$ cat config.mk
export PLATFORM = asap7
export DESIGN_NAME = bus_rr_arbiter
export DESIGN_NICKNAME = d
export VERILOG_FILES = /design/src/rtl/bus_rr_arbiter_pkg.sv /design/src/rtl/rr_priority_picker.sv /design/src/rtl/bus_rr_arbiter.sv
export SDC_FILE = /design/constraint.sdc
export NUM_CORES = 1
export LEC_CHECK = 0
export BUFFER_PORTS_ARGS = -buffer_cell BUFx2_ASAP7_75t_R
export CORE_AREA = 1 1 7.5 10.9
export CORNER = WC
export DETAILED_ROUTE_END_ITERATION = 16
export DIE_AREA = 0 0 8.5 11.9
export PLACE_DENSITY = 0.94
export SYNTH_ARGS = -nofsm -noshare
export SYNTH_HDL_FRONTEND = slang
export SYNTH_SLANG_ARGS = --single-unit
$ cat constraint.sdc
# times in ps, capacitances in fF
create_clock -name clk -period 1270 [get_ports clk]
set_input_delay 127 -clock clk [delete_from_list [all_inputs] [get_ports clk]]
set_output_delay 127 -clock clk [all_outputs]
set_load 2 [all_outputs]
$ cat src/rtl/bus_rr_arbiter_pkg.sv
// Shared bus arbiter constants, ID field width and FSM state encoding.
// Latency: n/a (declarations only).
// Backpressure: n/a.
package bus_parameters;

    localparam int         BITS      = 16;
    localparam int         DRVRS     = 4;
    localparam logic [7:0] BROADCAST = 8'hFF;
    localparam int         ID_W      = 8;

    typedef enum logic [1:0] {
        IDLE    = 2'd0,
        CAPTURE = 2'd1,
        DELIVER = 2'd2
    } state_t;

endpackage

$ cat src/rtl/rr_priority_picker.sv
// Round-robin picker: first set request bit searching upward from last_grant+1.
// Latency: purely combinational.
// Backpressure: none; the caller decides when the result is consumed.
module rr_priority_picker #(
    parameter int N  = 4,
    parameter int GW = 2
) (
    input  logic [N-1:0]  req,
    input  logic [GW-1:0] last_grant,
    output logic [GW-1:0] grant,
    output logic          vld
);

    logic [GW-1:0] idx;

    // Walk the ring starting just after the previous winner; first hit wins.
    always_comb begin
        grant = '0;
        vld   = 1'b0;
        idx   = '0;
        for (int off = 1; off <= N; off++) begin
            idx = GW'((int'(last_grant) + off) % N);
            if (!vld && req[idx]) begin
                grant = idx;
                vld   = 1'b1;
            end
        end
    end

endmodule

$ cat src/rtl/bus_rr_arbiter.sv
// Round-robin shared-bus arbiter: pops one source FIFO head and routes it to its destination(s); drop counter under BUS_DROP_CNT_EN.
// Latency: pop one cycle after pndng is sampled, push the cycle after that; one packet per 3 cycles at most.
// Backpressure: sources wait on pndng until granted; receivers cannot stall, unroutable packets are dropped.
module bus_rr_arbiter #(
    parameter int         BITS      = bus_parameters::BITS,
    parameter int         DRVRS     = bus_parameters::DRVRS,
    parameter logic [7:0] BROADCAST = bus_parameters::BROADCAST
) (
    input  logic                        clk,
    input  logic                        reset,
    input  logic [DRVRS-1:0]            pndng,
    input  logic [DRVRS-1:0][BITS-1:0]  D_pop,
    output logic [DRVRS-1:0]            pop,
    output logic [DRVRS-1:0]            push,
    output logic [BITS-1:0]             D_push
`ifdef BUS_DROP_CNT_EN
    ,
    output logic [15:0]                 drop_cnt
`endif
);

    import bus_parameters::*;

    localparam int GW = (DRVRS > 1) ? $clog2(DRVRS) : 1;

    state_t           state_q, state_d;
    logic [GW-1:0]    grant_q, grant_d;
    logic [GW-1:0]    last_q, last_d;
    logic [DRVRS-1:0] pop_q, pop_d;
    logic [DRVRS-1:0] push_q, push_d;
    logic [BITS-1:0]  data_q, data_d;

    logic [GW-1:0]    pick_idx;
    logic             pick_vld;

    // Unroutable: not broadcast and either out of range or looping back to the source.
    function automatic logic is_drop(input logic [ID_W-1:0] dest, input logic [GW-1:0] src);
        return (dest != BROADCAST) &&
               ((int'(dest) >= DRVRS) || (int'(dest) == int'(src)));
    endfunction

    function automatic logic [DRVRS-1:0] route(input logic [ID_W-1:0] dest, input logic [GW-1:0] src);
        logic [DRVRS-1:0] v;
        v = '0;
        if (dest == BROADCAST) begin
            v      = '1;
            v[src] = 1'b0;
        end else if (!is_drop(dest, src)) begin
            v[dest[GW-1:0]] = 1'b1;
        end
        return v;
    endfunction

    rr_priority_picker #(
        .N  (DRVRS),
        .GW (GW)
    ) u_picker (
        .req        (pndng),
        .last_grant (last_q),
        .grant      (pick_idx),
        .vld        (pick_vld)
    );

    // Next-state and registered-strobe decode; grant and data are only taken
    // in IDLE/CAPTURE so later pndng activity cannot disturb a packet in flight.
    always_comb begin
        state_d = state_q;
        grant_d = grant_q;
        last_d  = last_q;
        pop_d   = '0;
        push_d  = '0;
        data_d  = data_q;
        case (state_q)
            IDLE: begin
                if (pick_vld) begin
                    grant_d         = pick_idx;
                    pop_d[pick_idx] = 1'b1;
                    state_d         = CAPTURE;
                end
            end
            CAPTURE: begin
                data_d  = D_pop[grant_q];
                push_d  = route(D_pop[grant_q][BITS-1 -: ID_W], grant_q);
                state_d = DELIVER;
            end
            DELIVER: begin
                last_d  = grant_q;
                state_d = IDLE;
            end
            default: state_d = IDLE;
        endcase
    end

    // FSM, grant pointer and output registers.
    always_ff @(posedge clk or posedge reset) begin
        if (reset) begin
            state_q <= IDLE;
            grant_q <= '0;
            last_q  <= GW'(DRVRS - 1);
            pop_q   <= '0;
            push_q  <= '0;
            data_q  <= '0;
        end else begin
            state_q <= state_d;
            grant_q <= grant_d;
            last_q  <= last_d;
            pop_q   <= pop_d;
            push_q  <= push_d;
            data_q  <= data_d;
        end
    end

    assign pop    = pop_q;
    assign push   = push_q;
    assign D_push = data_q;

`ifdef BUS_DROP_CNT_EN
    logic [15:0] drop_cnt_q, drop_cnt_d;

    // Count each dropped packet once, in its DELIVER cycle, saturating at all-ones.
    always_comb begin
        drop_cnt_d = drop_cnt_q;
        if ((state_q == DELIVER) && is_drop(data_q[BITS-1 -: ID_W], grant_q) &&
            (drop_cnt_q != 16'hFFFF)) begin
            drop_cnt_d = drop_cnt_q + 16'd1;
        end
    end

    // Drop counter register.
    always_ff @(posedge clk or posedge reset) begin
        if (reset) begin
            drop_cnt_q <= '0;
        end else begin
            drop_cnt_q <= drop_cnt_d;
        end
    end

    assign drop_cnt = drop_cnt_q;
`endif

endmodule

==> impl_metrics.ini, run 1 <==
[sta]
setup_ws_ps = 766
setup_violations = 0
setup-tns-final_ps = 0
post-route-period-util = 0.397
tightest_slew_ps = 198
max-slew-margin-rel = 0.383
finalMaxSlewViolations = 0
fin_skew_ps = 7.89
min_period_ps = 504
hold_violations = 0
rsz0062_at_grt = false
fmax_ghz = 1.98

[power_and_ir_drop]
p_per_area_mw_per_mm2 = 3610
max-vdd-ir-drop_mv = 1.05
p_leak_nw = 403

[cells_and_area]
post-route-util = 0.699
finish.instance_area_sq_um = 43.7
layout-drive-gt1-share = 0.467
antennaDiodeCount = 0
num-fill-cells = 335
nets = 431
areaGrowthSynthToFinish_pct = 27.9

[synthesis]
synthTopCellsByCount = 40 x INVx1, 30 x DFFASRHQNx1, 26 x AND2x2
syn_inst = 246
avgSynthCellArea_sq_um = 0.139
synthTopCellsByArea = DFFASRHQNx1 33%, AO211x2 11%, AND2x2 6.7%
yosysMostFrequentCell = INVx1
ys_types = 33
ys.warnings.count = 1
yosysSeqAreaShare = 0.333
synth_flop_cell = DFFASRHQNx1
netlist.area_leader.share = 0.333
yosys.area.top_type = DFFASRHQNx1
synth-async-reset-ratio = 1.00
ys_seq_elements = 30
synth_area_sq_um = 34.1

[place]
numPortBuffers = 93
place_ws_ps = 770
hpwl_um = 604
gp_congestion = 0.523
placed_area_sq_um = 42.8

[clocking]
clockBufferDepth = 2
cts_hold_buf = 0
cts_buffers = 5
cts_tree = done
clkTransAtPathRegs_ps = 48
cts_sinks = 30
cts_resized = 0
cts_setup_buffers = 0
cts-root-buf = BUFx2
htree_levels = 2
clk_latency_ps = 77

[run]
max_cap_violations = 0

[grt]
grtUsageTotal = 0.0914
grt_pass1_vias = 2742
grt_max_degree = 42
gr-total-overflow = 0
grt_pass1_wl_um = 1150

[critical_path]
critPathMaxFanout = 30
rr_worst_depth = 6
cp-start-kind = flip-flop
crit_required_ps = 1319
worstSetupPathType = reg2reg
arrival_ps = 553
cp-end-kind = flip-flop

[hold_path]
hold_class = in2async

[floorplanning]
coreArea_sq_um = 62.5
die_w_um = 8.50
die-area_sq_um = 101
io_pins = 94
start_util = 0.546
row_count = 36
die_y_um = 11.9

[routing]
ant_nets = 0
viasPerCell = 6.25
vias = 2714
first_pass_iters = 2
drt_iter0_drc = 101
wl_per_cell_um = 1.66
drc = 0
routed_wl_um = 722

[run_status]
outcome = completed
power breakdown:
part	switching (mW)	internal, mW	total (mW)
clock	0.00773	0.00809	0.0158
sequential	0.00526	0.0332	0.0386
combinational	0.0542	0.0486	0.103
path summary, 6_finish.rpt:
kind / from / to / slack [ps]
worst max-delay path: grant_q[0] / push[1] / 766
worst min-delay path: reset / D_push[11] / 86
worst max register to register: grant_q[0] / push[1] / 766
worst min register to register: D_push[8] / D_push[8] / 101
max in group asynchronous: reset / last_q[0] / 1084
min in group clk: D_push[8] / D_push[8] / 101
through the flow:
step                power (mW)  hold slack (ps)  std cells
detailed placement       0.142              102        426
global route             0.164             91.6        434
floorplan                0.129              109        275
global placement         0.140              102        426
CTS                      0.158             91.5        434
finish                   0.158             85.9        434
worst max-delay path: stages (launching register included):
cell and delay (ps):
DFFASRHQNx1 107, BUFx2 95, AND2x2 56, AO211x2 45, AND4x1 59, AND5x2 70, AO32x1 42
layer usage:
metal  vias up  track usage  wire length [um]
M2        1400        0.153               201
M4          71       0.0319                63
M7           -            0                 0
M6           0            0                 0
M3         170        0.193               368
M5           0       0.0708                88
M1        1073            -                 -
layout by cell type (no fill, tap or decap), types with 8 or more instances in the layout:
cell           n
AND2x2        26
AND3x1        12
AO211x2       16
AO21x1        25
AO222x2        8
AOI211x1      13
BUFx2        101
DFFASRHQNx1   30
INVx1         39
NAND2x1        8
NOR2x1        12
TIEHIx1       30
state kept, by name, summed over array words and instances (netlist names):
| name | count |
|---|---|
| pop | 4 |
| push | 4 |
| state_q | 2 |
| last_q | 2 |
| grant_q | 2 |
| D_push | 16 |
kinds of logic (layout without fill, tap and decap cells):
logic type             count (synthesis)  in the layout  share of synthesized area
AOI/OAI and AO/OA                     78             78                      0.343
buffers and inverters                 59            146                      0.105
DFF                                   30             30                      0.333
other                                  1             30                    0.00128
and+or+nand+nor                       78             78                      0.217
cell type report:
class / instances / area, sq um / share of cell area
clock buffers: 7 / 0.744 / 0.0170
clock inverters: 1 / 0.0875 / 0.00200
inverters: 42 / 1.91 / 0.0438
multi-input cells: 156 / 19.1 / 0.438
flip-flops and latches: 30 / 11.4 / 0.261
well taps: 72 / 2.10 / 0.0481
tie cells: 30 / 1.31 / 0.0301
repair buffers: 96 / 7.00 / 0.160
(Power assumes the default switching activity.)
==> run 2: changes to the inputs <==
--- a/config.mk
+++ b/config.mk
@@ -6,11 +6,11 @@
 export NUM_CORES = 1
 export LEC_CHECK = 0
 export BUFFER_PORTS_ARGS = -buffer_cell BUFx2_ASAP7_75t_R
-export CORE_AREA = 1 1 7.5 10.9
+export CORE_AREA = 1 1 7.8 11.3
 export CORNER = WC
 export DETAILED_ROUTE_END_ITERATION = 16
-export DIE_AREA = 0 0 8.5 11.9
-export PLACE_DENSITY = 0.94
+export DIE_AREA = 0 0 8.8 12.3
+export PLACE_DENSITY = 0.88
 export SYNTH_ARGS = -nofsm -noshare
 export SYNTH_HDL_FRONTEND = slang
 export SYNTH_SLANG_ARGS = --single-unit
==> constraint.sdc (replaced) <==
# times in ps, capacitances in fF
create_clock -name clk -period 480 [get_ports clk]
set_input_delay 48 -clock clk [delete_from_list [all_inputs] [get_ports clk]]
set_output_delay 48 -clock clk [all_outputs]
set_load 2 [all_outputs]
==> run 2 against run 1 <==
Effect of this change: flip-flop and latch count unchanged; sequential share of layout area shrank 0.24 points; fmax grew 7.4%; sequential power increased to 2.6 times the previous value; via count decreased by 0.85%; critical endpoint is now push[2]; non-clock buffer count up 5; hold slack got worse by 73 ps; total power grew to 2.6 times the previous value; critical path depth stayed put; register-to-register slack got worse by 760 ps; die area increased by 7.0%; design area is 0.94% higher.
==> impl_metrics.ini, run 2 (synthesized netlist as in run 1, its figures left out) <==
[run_status]
outcome = completed

[floorplanning]
io_pins = 94
start_util = 0.506
row_count = 37
coreArea_sq_um = 67.4
die_w_um = 8.80
die_y_um = 12.3
die-area_sq_um = 108

[routing]
drc = 0
wl_per_cell_um = 1.63
ant_nets = 0
routed_wl_um = 719
viasPerCell = 6.10
drt_iter0_drc = 50
vias = 2691
first_pass_iters = 4

[clocking]
cts_sinks = 30
clk_latency_ps = 74
clkTransAtPathRegs_ps = 46
cts-root-buf = BUFx2
clockBufferDepth = 2
cts_tree = done
cts_buffers = 5
htree_levels = 2
cts_hold_buf = 0

[cells_and_area]
antennaDiodeCount = 0
num-fill-cells = 379
final_common_cell = BUFx2
areaGrowthSynthToFinish_pct = 29.1
multi_input_area_sq_um = 19.1
layout_common_cells = 103 x BUFx2, 39 x INVx1, 30 x DFFASRHQNx1, 30 x TIEHIx1, 26 x AND2x2
largest_reg_flops = 16
layout.area.seq_sq_um = 11.4
nets = 436
layout-drive-gt1-share = 0.474
final_cells = 441
post-route-util = 0.653
finish.instance_area_sq_um = 44.1

[critical_path]
crit_required_ps = 525
worstSetupPathType = reg2reg
arrival_ps = 514
cp-end-kind = flip-flop
rr_worst_depth = 6
cp-start-kind = flip-flop
timing.rr.start = grant_q[0]
crit_start = grant_q[0]
critPathMaxFanout = 30

[place]
hpwl_um = 621
gp_congestion = 0.529
placed_area_sq_um = 43.3
numPortBuffers = 93
place_ws_ps = 9.59
dp.cells = 433

[sta]
tightest_slew_ps = 201
setup-tns-final_ps = 0
finalMaxSlewViolations = 0
setup_violations = 0
min_period_ps = 470
setup_ws_ps = 10.5
fin_skew_ps = 8.21
fmax_ghz = 2.13
max-slew-margin-rel = 0.372
hold_ws_ps = 13.1
hold_violations = 0
post-route-period-util = 0.978
rsz0062_at_grt = false

[grt]
gr-total-overflow = 0
grt_pass1_vias = 2770
grt_max_degree = 31
grtUsageTotal = 0.0848
grt_pass1_wl_um = 1190

[hold_path]
hold_class = in2async

[power_and_ir_drop]
p_per_area_mw_per_mm2 = 9430
p_leak_nw = 408
max-vdd-ir-drop_mv = 3.56
power_mw = 0.415

[run]
max_cap_violations = 0
[run 2: cell types whose count changed in the layout (fill, tap and decap cells not counted)]
cell / previous run / this run
BUFx10: 1 / 0
BUFx2: 101 / 103
BUFx3: 0 / 1
BUFx5: 0 / 1
BUFx6f: 0 / 1
INVx3: 2 / 4
INVx4: 1 / 0
[run 2: final timing paths]
| kind | end | slack (ps) |
|---|---|---|
| max | push[2] | 10 |
| min | D_push[12] | 13 |
| max in group asynchronous | last_q[0] | 366 |
| min reg2reg | D_push[11] | 101 |
| min in group clk | D_push[0] | 36 |
| max reg2reg | push[2] | 10 |
[run 2: worst max-delay path, stage by stage, from the launching register on]
cell	delay, ps
DFFASRHQNx1	108
BUFx5	70
AND2x2	43
AO211x2	43
AND4x1	60
AND5x2	71
AO32x1	43
[run 2: repair_timing]
item | 4_1_cts | 5_1_grt
setup buffers | 0 | 0
setup endpoints to repair | 3 | 2
resized for setup | 2 | 1
[run 2: layer usage]
layer,routed length (um),vias up,part of all wire,global-route usage
M6,0,0,0,0
M1,-,1083,-,-
M5,83,0,0.12,0.0559
M4,55,74,0.076,0.0272
M2,217,1375,0.30,0.151
M3,362,159,0.50,0.181
M7,0,-,0,0
[run 2: final cells by class]
class / count / area share
inverter: 42 / 0.0433
tie: 30 / 0.0298
clock buffer: 6 / 0.0122
timing repair buffer: 101 / 0.170
multi-input combinational: 156 / 0.434
tap: 74 / 0.0490
sequential: 30 / 0.258
clock inverter: 2 / 0.00331
[run 2: report_power, final]
group	switching, mW	internal (mW)	total [mW]
clock network	0.0196	0.0151	0.0347
logic	0.145	0.134	0.279
registers	0.0138	0.0880	0.102
total	0.178	0.237	0.415
==> run 3: changes to the inputs <==
--- a/config.mk
+++ b/config.mk
@@ -8,6 +8,7 @@
 export BUFFER_PORTS_ARGS = -buffer_cell BUFx2_ASAP7_75t_R
 export CORE_AREA = 1 1 7.8 11.3
 export CORNER = WC
+export CTS_BUF_LIST = BUFx8_ASAP7_75t_R BUFx16f_ASAP7_75t_R
 export DETAILED_ROUTE_END_ITERATION = 16
 export DIE_AREA = 0 0 8.8 12.3
 export PLACE_DENSITY = 0.88
==> run 3 against run 2 <==
Effect of this change: via count is 0.26% higher; critical endpoint unchanged; total power rose by 5.1%; die area unchanged; largest cell class unchanged; core utilization up 0.76 points; largest power group unchanged; clock skew shrank 4.8 ps; global-route usage rose by 0.059 points; worst setup slack improved by 5.3 ps.
==> impl_metrics.ini, run 3 (synthesized netlist as in run 1, its figures left out) <==
[power_and_ir_drop]
p_int_mw = 0.256
max-vdd-ir-drop_mv = 3.83
p_sw_frac = 0.411
p_per_area_mw_per_mm2 = 9790
p_comb_frac = 0.639
total_switching_power_mw = 0.180
seq_power_share = 0.235
clock_power_share = 0.126
p_leak_nw = 419

[routing]
routed_wl_um = 719
highest_layer = M5
vias = 2698
drc = 0
drt_iter0_drc = 56
wl_per_cell_um = 1.63
wl_m2_um = 217
wl_m3_um = 360
first_pass_iters = 4
viasPerCell = 6.12
ant_nets = 0
m4_length_um = 56

[critical_path]
crit_end = push[2]
timing.rr.start = grant_q[0]
crit_required_ps = 515
worstSetupPathType = reg2reg
critPathMaxFanout = 30
rr_worst_depth = 6
worstReg2RegEnd = push[2]
cp-start-kind = flip-flop
reg2reg_setup_slack_ps = 16
arrival_ps = 500
cp-end-kind = flip-flop
crit_start = grant_q[0]

[clocking]
cts_buffers = 5
cts-root-buf = BUFx8
clk_latency_ps = 66
cts_hold_buf = 0
clkTransAtPathRegs_ps = 21
cts_sinks = 30
cts_resized = 0
cts_tree = done
htree_levels = 2
cts_setup_buffers = 0
clockBufferDepth = 2

[grt]
grtUsageTotal = 0.0854
grt_max_degree = 31
grt_pass1_vias = 2765
gr-total-overflow = 0
grt_pass1_wl_um = 1190

[cells_and_area]
largest_reg_flops = 16
areaGrowthSynthToFinish_pct = 30.6
nets = 436
final_common_cell = BUFx2
layout-drive-gt1-share = 0.474
antennaDiodeCount = 0
finish.instance_area_sq_um = 44.6
final_cells = 441
post-route-util = 0.661
layout_common_cells = 98 x BUFx2, 39 x INVx1, 30 x DFFASRHQNx1, 30 x TIEHIx1, 26 x AND2x2
num-fill-cells = 379

[sta]
fin_skew_ps = 3.44
max-slew-margin-rel = 0.368
tightest_slew_ps = 202
fmax_ghz = 2.15
setup-tns-final_ps = 0
min_period_ps = 464
finalMaxSlewViolations = 0
setup_violations = 0
hold_violations = 0
post-route-period-util = 0.967
rsz0062_at_grt = false

[floorplanning]
die_y_um = 12.3
io_pins = 94
die-area_sq_um = 108
row_count = 37
start_util = 0.506
coreArea_sq_um = 67.4
die_w_um = 8.80

[place]
placed_area_sq_um = 43.3
gp_congestion = 0.529
numPortBuffers = 93
hpwl_um = 621
dp.cells = 433

[hold_path]
hold_class = in2async

[run]
max_cap_violations = 0

[run_status]
outcome = completed
==> run 3: routing by layer <==
layer,up-vias,global-route usage
M1,1083,-
M2,1379,0.152
M3,164,0.182
M4,72,0.0260
M5,0,0.0595
M6,0,0
M7,-,0
==> run 3: how the worst min path moves through the flow <==
stage | startpoint | endpoint | cells after the start
floorplan | D_pop[37] | D_push[5] | 2
global placement | D_push[14] | D_push[14] | 2
detailed placement | D_push[15] | D_push[15] | 2
CTS | reset | D_push[12] | 2
global route | reset | D_push[12] | 2
finish | reset | D_push[12] | 2
==> run 3: worst max-delay path, stage by stage (launching register included) <==
cell         delay [ps]
DFFASRHQNx1         103
BUFx4f               67
AND2x2               46
AO211x2              43
AND4x1               59
AND5x2               71
AO32x1               41
==> run 3: area by class of cell <==
type,instances,area [sq um],area share
multi-input cells,156,19.1,0.429
flip-flops and latches,30,11.4,0.255
repair buffers,101,7.49,0.168
well taps,74,2.16,0.0484
inverters,42,1.91,0.0429
tie cells,30,1.31,0.0294
clock buffers,6,1.05,0.0236
clock inverters,2,0.146,0.00327
==> run 3: through the flow <==
stage | worst slack, ps | hold slack (ps) | power [mW]
2_1_floorplan | 32.5 | 96.2 | 0.341
3_5_place_dp | 9.59 | 102 | 0.382
6_report | 15.7 | 29.7 | 0.436
5_1_grt | 8.16 | 38.0 | 0.455
3_3_place_gp | 20.7 | 102 | 0.377
4_1_cts | 6.62 | 34.2 | 0.437
==> run 3: power by group through the flow <==
| stage | combinational, mW | sequential [mW] | clock (mW) |
|---|---|---|---|
| detailed placement | 0.279 | 0.103 | 0 |
| floorplan | 0.238 | 0.103 | 0 |
| finish | 0.279 | 0.103 | 0.0549 |
| global route | 0.294 | 0.104 | 0.0575 |
| CTS | 0.279 | 0.102 | 0.0557 |
| global placement | 0.274 | 0.103 | 0 |
